### config.mk
export PLATFORM = asap7
export DESIGN_NAME = mux_2bit_2to1_flat
export DESIGN_NICKNAME = d
export VERILOG_FILES = /design/src/rtl/mux_2bit_2to1_pkg.sv /design/src/rtl/mux_2bit_2to1_if.sv /design/src/rtl/mux_2bit_2to1_sat_counter.sv /design/src/rtl/mux_2bit_2to1.sv /design/src/flat_wrapper.sv
export SDC_FILE = /design/constraint.sdc
export NUM_CORES = 1
export LEC_CHECK = 0
export BUFFER_PORTS_ARGS = -buffer_cell BUFx2_ASAP7_75t_R
export CAP_MARGIN = 20
export CORE_MARGIN = 0.75
export CORE_UTILIZATION = 35
export CORNER = WC
export CTS_BUF_LIST = BUFx16f_ASAP7_75t_R
export DETAILED_ROUTE_END_ITERATION = 6
export PLACE_DENSITY_LB_ADDON = 0.3
export SETUP_SLACK_MARGIN = 50.0
export SLEW_MARGIN = 20
export SYNTH_ARGS = -nofsm -noshare
export SYNTH_HDL_FRONTEND = slang
export SYNTH_SLANG_ARGS = --single-unit
### constraint.sdc
# times in ps, capacitances in fF
create_clock -name clk -period 930 [get_ports clk]
set_clock_uncertainty 15 [all_clocks]
set_input_delay 46.5 -clock clk [delete_from_list [all_inputs] [get_ports clk]]
set_output_delay 46.5 -clock clk [all_outputs]
set_load 1 [all_outputs]
### src/rtl/mux_2bit_2to1_pkg.sv
// Shared constants and the default data word type for the 2:1 steering mux.
package mux2_pkg;

    localparam int DATA_W_DEF = 2;
    localparam int CNT_W_DEF  = 8;

    typedef logic [DATA_W_DEF-1:0] data_t;

endpackage

### src/rtl/mux_2bit_2to1_if.sv
// Bus bundle for the 2:1 mux: two sources, select, and the mux/status outputs.
// The parity signal exists only when MUX2_PARITY_EN is defined.
interface mux_2bit_2to1_if
    import mux2_pkg::*;
#(
    parameter int WIDTH = DATA_W_DEF,
    parameter int CNT_W = CNT_W_DEF
);
    logic [WIDTH-1:0] a;
    logic [WIDTH-1:0] b;
    logic             s;
    logic [WIDTH-1:0] z;
    logic [WIDTH-1:0] z_q;
    logic             s_q;
    logic             sel_chg;
    logic [CNT_W-1:0] tog_cnt;
`ifdef MUX2_PARITY_EN
    logic             parity;
`endif

    modport master (
        output a, b, s,
`ifdef MUX2_PARITY_EN
        input  parity,
`endif
        input  z, z_q, s_q, sel_chg, tog_cnt
    );

    modport slave (
        input  a, b, s,
`ifdef MUX2_PARITY_EN
        output parity,
`endif
        output z, z_q, s_q, sel_chg, tog_cnt
    );

endinterface

### src/rtl/mux_2bit_2to1_sat_counter.sv
// Saturating up-counter: increments on inc, sticks at all-ones, never wraps.
module sat_counter #(
    parameter int W = 8
) (
    input  logic         clk,
    input  logic         rst,
    input  logic         inc,
    output logic [W-1:0] count
);

    always_ff @(posedge clk or posedge rst) begin
        if (rst) begin
            count <= '0;
        end else if (inc && (count != {W{1'b1}})) begin
            count <= count + 1'b1;
        end
    end

endmodule

### src/rtl/mux_2bit_2to1.sv
// 2:1 mux with a combinational output plus registered copy and select-activity status.
// Optional registered parity of z_q is enabled by defining MUX2_PARITY_EN.
module mux_2bit_2to1
    import mux2_pkg::*;
#(
    parameter int WIDTH = DATA_W_DEF,
    parameter int CNT_W = CNT_W_DEF
) (
    input  logic            clk,
    input  logic            rst,
    mux_2bit_2to1_if.slave  bus
);

    logic [WIDTH-1:0] z_q_r;
    logic             s_q_r;
    logic             sel_chg_r;
    logic             s_changed;

    assign bus.z     = bus.s ? bus.b : bus.a;
    assign s_changed = (bus.s != s_q_r);

    always_ff @(posedge clk or posedge rst) begin
        if (rst) begin
            z_q_r     <= '0;
            s_q_r     <= 1'b0;
            sel_chg_r <= 1'b0;
        end else begin
            z_q_r     <= bus.z;
            s_q_r     <= bus.s;
            sel_chg_r <= s_changed;
        end
    end

    assign bus.z_q     = z_q_r;
    assign bus.s_q     = s_q_r;
    assign bus.sel_chg = sel_chg_r;

    sat_counter #(
        .W (CNT_W)
    ) u_tog_cnt (
        .clk   (clk),
        .rst   (rst),
        .inc   (s_changed),
        .count (bus.tog_cnt)
    );

`ifdef MUX2_PARITY_EN
    // Parity is taken from z so it lands in the same cycle as z_q.
    logic parity_r;

    always_ff @(posedge clk or posedge rst) begin
        if (rst) begin
            parity_r <= 1'b0;
        end else begin
            parity_r <= ^bus.z;
        end
    end

    assign bus.parity = parity_r;
`endif

endmodule

### src/flat_wrapper.sv
// flat-port wrapper written by rule: the top's interface ports become plain ports
module mux_2bit_2to1_flat import mux2_pkg::*;
#(
    parameter int WIDTH = DATA_W_DEF,
    parameter int CNT_W = CNT_W_DEF
)
  (clk, rst, bus_a, bus_b, bus_s, bus_z, bus_z_q, bus_s_q, bus_sel_chg, bus_tog_cnt);
  mux_2bit_2to1_if #(.WIDTH(WIDTH), .CNT_W(CNT_W)) bus_i ();
  input  logic clk;
  input  logic rst;
  input wire logic [$bits(bus_i.a)-1:0] bus_a;
  input wire logic [$bits(bus_i.b)-1:0] bus_b;
  input wire logic [$bits(bus_i.s)-1:0] bus_s;
  output wire logic [$bits(bus_i.z)-1:0] bus_z;
  output wire logic [$bits(bus_i.z_q)-1:0] bus_z_q;
  output wire logic [$bits(bus_i.s_q)-1:0] bus_s_q;
  output wire logic [$bits(bus_i.sel_chg)-1:0] bus_sel_chg;
  output wire logic [$bits(bus_i.tog_cnt)-1:0] bus_tog_cnt;
  assign bus_i.a = bus_a;
  assign bus_i.b = bus_b;
  assign bus_i.s = bus_s;
  assign bus_z = bus_i.z;
  assign bus_z_q = bus_i.z_q;
  assign bus_s_q = bus_i.s_q;
  assign bus_sel_chg = bus_i.sel_chg;
  assign bus_tog_cnt = bus_i.tog_cnt;
  mux_2bit_2to1 #(.WIDTH(WIDTH), .CNT_W(CNT_W)) u_core (.clk(clk), .rst(rst), .bus(bus_i));
endmodule
==> qor.yml, run 1 <==
clk_pin_slew_worst_paths_ps: 12
crit_chain: "OR4x1 > OR4x1 > OR3x1 > AND2x4"
synth_seq_area_share: 0.545
syn_area_um2: 8.34
fin_area_um2: 12.3
slew_viol_final: 0
die_y_um: 6.38
switchingPower_mw: 0.0193
clkSinkCount: 12
fillers: 132
cts.path.max_buffers: 2
io_pins: 21
wl_m4_um: 12
layout.nets: 103
fin_tns_setup_ps: 0
port_buffers: 20
die_area_um2: 40.7
cts.root.buffer_cell: "BUFx16f"
synthToLayoutAreaGrowth_pct: 47.5
vdd_drop_max_mv: 2.10
core_area_um2: 22.3
p_leak_nw: 115
grt_pass1_wl_um: 243
grt_pass1_vias: 619
drt-m2-wl_um: 54
switching_share: 0.295
power_report.internal_total_mw: 0.0461
cts_tree: "built"
maxCapViolCount: 0
fin_util: 0.552
wl_per_cell_um: 1.06
synth.distinct_cells: 18
syn_area_per_cell_um2: 0.141
num_vias: 573
n_antenna_cell: 0
crit_arrival_ps: 410
place_congestion: 0.487
seqPwrFrac: 0.341
via_per_inst: 4.48
first_pass_iters: 3
min_period_ps: 384
die_w_um: 6.38
final_common_cell: "BUFx2"
worst_path_max_delay_cell: "DFFASRHQNx1"
path_class: "register to register"
end_kind: "register"
finalSetupViolations: 0
grt_usage: 0.0466
slew_headroom: 0.529
cp_common_cell: "OR4x1"
final-instance-count-excl-fill: 128
cellPowerDensity_mw_per_mm2: 5320
p_comb_frac: 0.318
layout_common_cells: "BUFx2, INVx1, DFFASRHQNx1, TIEHIx1"
max_stage_delay_ps: 123
insertion_delay_ps: 48
worstSetupStartpointType: "register"
grt_max_degree: 13
wirelength_um: 136
cts_resized: 0
dpl.hpwl_um: 112
cp_max_fo: 7
h-tree-depth: 1
cts_hold_buffers: 1
start_util: 0.374
drc: 0
rsz0062_at_grt: "false"
max_freq_ghz: 2.60
ant_nets: 0
drive_above_1_share: 0.372
p_clk_frac: 0.341
synthCells: 59
numCtsBuffers: 3
holdWs_ps: 21.6
period_share: 0.413
rows: 17
hold_path_class: "primary input to register"
hold_viol: 0
dpl.cell_count: 124
worst_pin_slew_ps: 151
overflow: 0
post-cts-setup-buffer-count: 0
first_iter_violations: 1
placed_area_um2: 11.3
required_ps: 956
synth_warnings: 1
wl_m3_um: 61
ys_ff_latch: 12
status: "complete, no violations"
==> cells in the mapped netlist <==
cell type | n | area (um2)
AOI21x1 | 3 | 0.350
XNOR2x2 | 1 | 0.160
DFFASRHQNx1 | 12 | 4.55
OR4x1 | 3 | 0.306
AND3x1 | 1 | 0.0875
AO21x1 | 2 | 0.175
NAND2x1 | 2 | 0.175
XOR2x2 | 1 | 0.160
INVx1 | 16 | 0.700
OA21x2 | 2 | 0.204
AND2x4 | 1 | 0.146
OAI21x1 | 1 | 0.117
OR2x2 | 1 | 0.0875
TIEHIx1 | 1 | 0.0437
AND2x2 | 4 | 0.350
OR4x2 | 1 | 0.117
OR3x1 | 3 | 0.262
NOR2x1 | 4 | 0.350
==> per-layer routing <==
layer | GRT usage | up-vias | share of wire
M7 | 0 | - | 0
M6 | 0 | 0 | 0
M5 | 0.0288 | 0 | 0.059
M4 | 0.0309 | 11 | 0.088
M3 | 0.0843 | 28 | 0.45
M2 | 0.0890 | 296 | 0.40
M1 | - | 238 | -
==> power groups by stage <==
stage	logic (mW)	clock network, mW	registers, mW
after detailed placement	0.0209	0	0.0225
after CTS	0.0211	0.0226	0.0223
after global routing	0.0223	0.0232	0.0228
final	0.0208	0.0224	0.0223
after global placement	0.0208	0	0.0222
after floorplan	0.0153	0	0.0217
==> worst max-delay path, delay by kind of cell, from the launching register on <==
family,cells,cell delay (ps)
DFF,1,123
and+or+nand+nor,4,238
==> registers in the layout (all words and copies together), names as in the netlist <==
name and flops:
u_core.bus.z_q 2, u_core.bus.s_q 1, u_core.u_tog_cnt.count 8, u_core.bus.sel_chg 1
==> cell families (layout without fill, tap and decap cells) <==
logic type | Yosys count | in the layout | share of synthesized area
XOR/XNOR | 2 | 2 | 0.0385
AO/OA/AOI/OAI | 8 | 8 | 0.101
buffers and inverters | 16 | 40 | 0.0839
AND/OR/NAND/NOR | 20 | 20 | 0.226
flip-flops | 12 | 12 | 0.545
other | 1 | 12 | 0.00524
==> layout make-up <==
cell class                 count  area (um2)  share of cell area
sequential                    12        4.55               0.370
multi-input combinational     30        3.05               0.248
timing repair buffer          21        1.53               0.124
tap                           34       0.991              0.0806
clock buffer                   3       0.962              0.0782
inverter                      16       0.700              0.0569
tie                           12       0.525              0.0427
==> final timing paths <==
kind                                                        from                               endpoint  slack (ps)  cells past startpoint
min in group asynchronous                                    rst            u_core.bus.z_q[0]$_DFF_PP0_          23                      2
max                        u_core.u_tog_cnt.count[1]$_DFFE_PP0P_  u_core.u_tog_cnt.count[6]$_DFFE_PP0P_         546                      4
max reg2reg                u_core.u_tog_cnt.count[1]$_DFFE_PP0P_  u_core.u_tog_cnt.count[6]$_DFFE_PP0P_         546                      4
min                                                     bus_a[0]            u_core.bus.z_q[0]$_DFF_PP0_          22                      2
min reg2reg                u_core.u_tog_cnt.count[7]$_DFFE_PP0P_  u_core.u_tog_cnt.count[7]$_DFFE_PP0P_          76                      1
max in group asynchronous                                    rst           u_core.bus.sel_chg$_DFF_PP0_         848                      2
==> through the flow <==
step	setup slack (ps)	power (mW)
global route	538	0.0683
floorplan	560	0.0371
detailed placement	550	0.0434
global placement	554	0.0431
finish	546	0.0655
CTS	547	0.0660
No activity file was read; power rests on OpenSTA's default activity.
==> inputs of run 2 (changes only) <==
- clock period: 930 -> 345 ps (I/O delays scaled with it)
==> qor.yml, run 2 (synthesized netlist as in run 1, its figures left out) <==
drc: 0  # unchanged
cellPowerDensity_mw_per_mm2: 14100  # was 5320 mW/mm2
synthToLayoutAreaGrowth_pct: 65.4  # was 47.5%
hold_viol: 0  # unchanged
hold_path_class: "primary input to register"  # unchanged
p_clk_frac: 0.318  # was 0.341
clkSinkCount: 12  # unchanged
clk_pin_slew_worst_paths_ps: 12  # about the same
die_area_um2: 40.7  # unchanged
switchingPower_mw: 0.0570  # was 0.0193 mW
wirelength_um: 164  # was 136 um
numCtsBuffers: 3  # unchanged
wl_m3_um: 83  # was 61 um
drive_above_1_share: 0.491  # was 0.372
port_buffers: 20  # unchanged
vdd_drop_max_mv: 5.54  # was 2.10 mV
place_congestion: 0.482  # was 0.487
fin_util: 0.618  # was 0.552
overflow: 0  # unchanged
max_freq_ghz: 3.04  # was 2.60 GHz
cts_tree: "built"  # unchanged
die_y_um: 6.38  # unchanged
grt_max_degree: 13  # unchanged
slew_viol_final: 0  # unchanged
io_pins: 21  # unchanged
layout.nets: 122  # was 103
path_class: "register to register"  # unchanged
drt-m2-wl_um: 58  # was 54 um
via_per_inst: 4.56  # was 4.48
switching_share: 0.293  # was 0.295
p_comb_frac: 0.420  # was 0.318
worstSetupStartpointType: "register"  # unchanged
cts.root.buffer_cell: "BUFx16f"  # unchanged
min_period_ps: 329  # was 384 ps
crit_chain: "OR4x1 > OR4x1 > OR3x1 > AND2x4"  # unchanged
period_share: 0.955  # was 0.413
n_antenna_cell: 0  # unchanged
cts.path.max_buffers: 2  # unchanged
fin_tns_setup_ps: 0  # unchanged
grt_usage: 0.0529  # was 0.0466
fin_ws_ps: 15.5  # was 546 ps
first_pass_iters: 3  # unchanged
wl_m4_um: 15  # was 12 um
slew_headroom: 0.508  # was 0.529
max_stage_delay_ps: 89  # was 123 ps
worst_path_max_delay_cell: "DFFASRHQNx1"  # unchanged
h-tree-depth: 1  # unchanged
seqPwrFrac: 0.262  # was 0.341
crit_family: "simple AND/OR/NAND/NOR gates"  # unchanged
p_leak_nw: 142  # was 115 nW
grt_pass1_wl_um: 269  # was 243 um
maxCapViolCount: 0  # unchanged
path_buf_inv: 0  # unchanged
dpl.hpwl_um: 122  # was 112 um
cp_common_cell: "OR4x1"  # unchanged
worst_pin_slew_ps: 158  # was 151 ps
ant_nets: 0  # unchanged
wl_per_cell_um: 1.11  # was 1.06 um
num_vias: 675  # was 573
insertion_delay_ps: 48  # about the same
finalSetupViolations: 0  # unchanged
die_w_um: 6.38  # unchanged
crit_arrival_ps: 355  # was 410 ps
core_area_um2: 22.3  # unchanged
cp_max_fo: 3  # was 7
first_iter_violations: 2  # was 1
place_ws_ps: 4.47  # was 550 ps
end_kind: "register"  # unchanged
holdWs_ps: 13.5  # was 21.6 ps
rows: 17  # unchanged
start_util: 0.374  # unchanged
rsz0062_at_grt: "true"  # was false
fillers: 125  # was 132
power_report.internal_total_mw: 0.138  # was 0.0461 mW
grt_pass1_vias: 686  # was 619
largest_reg_flops: 8  # unchanged
status: "complete, no violations"  # unchanged
layout_common_cells: "BUFx2, INVx1, DFFASRHQNx1, TIEHIx1"  # unchanged
final_common_cell: "BUFx2"  # unchanged
top_register: "u_core.u_tog_cnt.count"  # unchanged
required_ps: 371  # was 956 ps
-- run 2: layout make-up --
cell class              count  area [um2]  area share
clock buffers               3       0.962      0.0698
repair buffers             40        2.95       0.214
tie cells                  12       0.525      0.0381
inverters                  16       0.700      0.0507
clock inverters             1      0.0583     0.00423
well taps                  34       0.991      0.0719
multi-input cells          30        3.06       0.222
flip-flops and latches     12        4.55       0.330
-- run 2: stage by stage --
step	cells	power (mW)	area (um2)
5_1_grt	148	0.203	13.8
6_report	148	0.195	13.8
2_1_floorplan	70	0.0999	8.84
3_3_place_gp	133	0.128	11.9
3_5_place_dp	133	0.128	11.9
4_1_cts	146	0.194	13.6
-- run 2: worst register-to-register path, stage by stage, from the launching register on --
cell         delay [ps]
DFFASRHQNx1          89
OR4x1                71
OR4x1                67
OR3x1                51
AND2x4               29
-- run 2: what timing repair did --
action	in CTS	in global routing
endpoints found under the hold margin	15	0
hold buffers	5	0
pin swaps	7	4
resized for setup	0	2
setup buffers	4	2
endpoints found under the setup margin	8	8
-- run 2: power by group through the flow --
stage                     Combinational (mW)  Sequential, mW  Clock [mW]
after floorplan                       0.0415          0.0585           0
after global placement                0.0766          0.0510           0
after detailed placement              0.0769          0.0514           0
after CTS                             0.0804          0.0511      0.0626
after global routing                  0.0872          0.0518      0.0643
final                                 0.0818          0.0509      0.0620
-- run 2: final timing paths --
path / slack (ps) / startpoint / cells past startpoint / end
setup / recovery: 16 / u_core.u_tog_cnt.count[1]$_DFFE_PP0P_ / 4 / u_core.u_tog_cnt.count[6]$_DFFE_PP0P_
min in group asynchronous: 23 / rst / 3 / u_core.bus.z_q[1]$_DFF_PP0_
hold reg to reg: 96 / u_core.u_tog_cnt.count[4]$_DFFE_PP0P_ / 2 / u_core.u_tog_cnt.count[4]$_DFFE_PP0P_
setup reg to reg: 16 / u_core.u_tog_cnt.count[1]$_DFFE_PP0P_ / 4 / u_core.u_tog_cnt.count[6]$_DFFE_PP0P_
max in group asynchronous: 263 / rst / 3 / u_core.u_tog_cnt.count[0]$_DFFE_PP0P_
hold / removal: 14 / bus_b[1] / 3 / u_core.bus.z_q[1]$_DFF_PP0_
-- run 2: routing by layer --
metal  GRT usage  vias to the layer above  part of all wire
M7             0                        -                 0
M6             0                        0                 0
M5        0.0266                        0             0.043
M4        0.0360                       11             0.091
M3         0.110                       34              0.51
M2        0.0879                      353              0.35
M1             -                      277                 -
==> inputs of run 3 (changes only) <==
- CELL_PAD_IN_SITES_DETAIL_PLACEMENT: not set -> 1
- CELL_PAD_IN_SITES_GLOBAL_PLACEMENT: not set -> 2
- CORE_UTILIZATION: 35 -> 28
==> qor.yml, run 3 (synthesized netlist as in run 1, its figures left out) <==
holdWs_ps: 14.9  # was 13.5 ps
drc: 0  # unchanged
p_leak_nw: 147  # was 142 nW
crit_family: "simple AND/OR/NAND/NOR gates"  # unchanged
fin_tns_setup_ps: 0  # unchanged
clkSinkCount: 12  # unchanged
crit_arrival_ps: 359  # was 355 ps
num_vias: 674  # was 675
final_common_cell: "BUFx2"  # unchanged
crit_chain: "OR4x1 > OR4x1 > OR3x1 > AND2x4"  # unchanged
wl_m3_um: 81  # was 83 um
first_pass_iters: 2  # was 3
core_area_um2: 27.7  # was 22.3 um2
die_w_um: 6.96  # was 6.38 um
grt_usage: 0.0499  # was 0.0529
wirelength_um: 163  # was 164 um
finalPower_mw: 0.196  # was 0.195 mW
hold_path_class: "primary input to register"  # unchanged
synthToLayoutAreaGrowth_pct: 69.1  # was 65.4%
crit_cells: 4  # unchanged
worstReg2RegEnd: "u_core.u_tog_cnt.count[6]$_DFFE_PP0P_"  # unchanged
cellPowerDensity_mw_per_mm2: 13900  # was 14,100 mW/mm2
slew_viol_final: 0  # unchanged
place_congestion: 0.478  # was 0.482
via_per_inst: 4.38  # was 4.56
cts.root.buffer_cell: "BUFx16f"  # unchanged
n_antenna_cell: 0  # unchanged
min_to: "u_core.bus.z_q[1]$_DFF_PP0_"  # unchanged
hold_viol: 0  # unchanged
overflow: 0  # unchanged
insertion_delay_ps: 48  # about the same
worst_pin_slew_ps: 157  # was 158 ps
layout_common_cells: "BUFx2, INVx1, DFFASRHQNx1, TIEHIx1"  # unchanged
layout.nets: 124  # was 122
cts_tree: "built"  # unchanged
required_ps: 371  # about the same
drt-m2-wl_um: 58  # unchanged
clk_pin_slew_worst_paths_ps: 12  # about the same
end_kind: "register"  # unchanged
rsz0062_at_grt: "true"  # unchanged
fin_ws_ps: 11.6  # was 15.5 ps
dpl.cell_count: 137  # was 133
min_period_ps: 333  # was 329 ps
fin_util: 0.509  # was 0.618
cp_max_fo: 3  # unchanged
io_pins: 21  # unchanged
rows: 19  # was 17
wl_m4_um: 12  # was 15 um
die_y_um: 6.96  # was 6.38 um
worstSetupStartpointType: "register"  # unchanged
start_util: 0.301  # was 0.374
period_share: 0.966  # was 0.955
largest_reg_flops: 8  # unchanged
drive_above_1_share: 0.509  # was 0.491
h-tree-depth: 1  # unchanged
first_iter_violations: 8  # was 2
grt_pass1_wl_um: 302  # was 269 um
slew_headroom: 0.508  # about the same
finalSetupViolations: 0  # unchanged
path_buf_inv: 0  # unchanged
worst_path_max_delay_cell: "DFFASRHQNx1"  # unchanged
grt_max_degree: 13  # unchanged
max_stage_delay_ps: 91  # was 89 ps
max_freq_ghz: 3.00  # was 3.04 GHz
min_from: "bus_b[1]"  # unchanged
fin_area_um2: 14.1  # was 13.8 um2
r2r_cells: 4  # unchanged
reg2reg_from: "u_core.u_tog_cnt.count[3]$_DFFE_PP0P_"  # was u_core.u_tog_cnt.count[1]$_DFFE_PP0P_
vdd_drop_max_mv: 6.83  # was 5.54 mV
place_ws_ps: 0.568  # was 4.47 ps
wl_per_cell_um: 1.06  # was 1.11 um
ff2ff_setup_slack_ps: 12  # was 16 ps
cp_common_cell: "OR4x1"  # unchanged
die_area_um2: 48.4  # was 40.7 um2
final-instance-count-excl-fill: 154  # was 148
grt_pass1_vias: 741  # was 686
maxCapViolCount: 0  # unchanged
port_buffers: 20  # unchanged
ant_nets: 0  # unchanged
path_class: "register to register"  # unchanged
top_register: "u_core.u_tog_cnt.count"  # unchanged
placed_area_um2: 12.1  # was 11.9 um2
numCtsBuffers: 3  # unchanged
status: "complete, no violations"  # unchanged
hold_depth: 3  # unchanged
dpl.hpwl_um: 134  # was 122 um
cts.path.max_buffers: 2  # unchanged
-- run 3: changes by cell type in the layout (fill, tap and decap cells not counted), sizes merged --
| cell | previous run | this run |
|---|---|---|
| BUF | 43 | 45 |
-- run 3: worst max-delay path by stage --
stage | slack, ps | end | from
floorplan | -23 | u_core.u_tog_cnt.count[6]$_DFFE_PP0P_ | u_core.u_tog_cnt.count[1]$_DFFE_PP0P_
global placement | 8 | u_core.u_tog_cnt.count[6]$_DFFE_PP0P_ | u_core.u_tog_cnt.count[3]$_DFFE_PP0P_
detailed placement | 0.6 | u_core.u_tog_cnt.count[6]$_DFFE_PP0P_ | u_core.u_tog_cnt.count[3]$_DFFE_PP0P_
CTS | 14 | u_core.u_tog_cnt.count[6]$_DFFE_PP0P_ | u_core.u_tog_cnt.count[3]$_DFFE_PP0P_
global route | -0.5 | u_core.u_tog_cnt.count[6]$_DFFE_PP0P_ | u_core.u_tog_cnt.count[3]$_DFFE_PP0P_
finish | 12 | u_core.u_tog_cnt.count[6]$_DFFE_PP0P_ | u_core.u_tog_cnt.count[3]$_DFFE_PP0P_
-- run 3: layout make-up --
cell class | instances | area [um2]
clock inverter | 1 | 0.0583
fill | 200 | 13.6
multi-input combinational | 30 | 3.06
inverter | 16 | 0.714
sequential | 12 | 4.55
tie | 12 | 0.525
timing repair buffer | 42 | 3.12
clock buffer | 3 | 0.962
tap | 38 | 1.11
-- run 3: tightest hold or removal path: stages --
cell and delay, ps:
BUFx2 22, AND2x2 27, AO21x1 29
-- run 3: power by group --
part / internal, mW / leakage (nW) / switching [mW] / total [mW]
registers: 0.0461 / 32.0 / 0.00489 / 0.0510
logic: 0.0452 / 93.6 / 0.0378 / 0.0830
clock network: 0.0474 / 21.9 / 0.0144 / 0.0618
-- run 3: repair_timing --
item | CTS | global route
setup buffers | 6 | 2
hold buffers | 5 | 0
endpoints found under the hold margin | 15 | 0
pin swaps | 10 | 6
setup endpoints to repair | 8 | 9
resized for setup | 0 | 3
gates cloned | 0 | 0
-- run 3: routing by layer --
layer | track usage | part of all wire | vias to the layer above
M2 | 0.0995 | 0.36 | 341
M7 | 0 | 0 | -
M1 | - | - | 281
M4 | 0.0163 | 0.074 | 19
M5 | 0.0318 | 0.067 | 0
M3 | 0.0982 | 0.50 | 33
M6 | 0 | 0 | 0
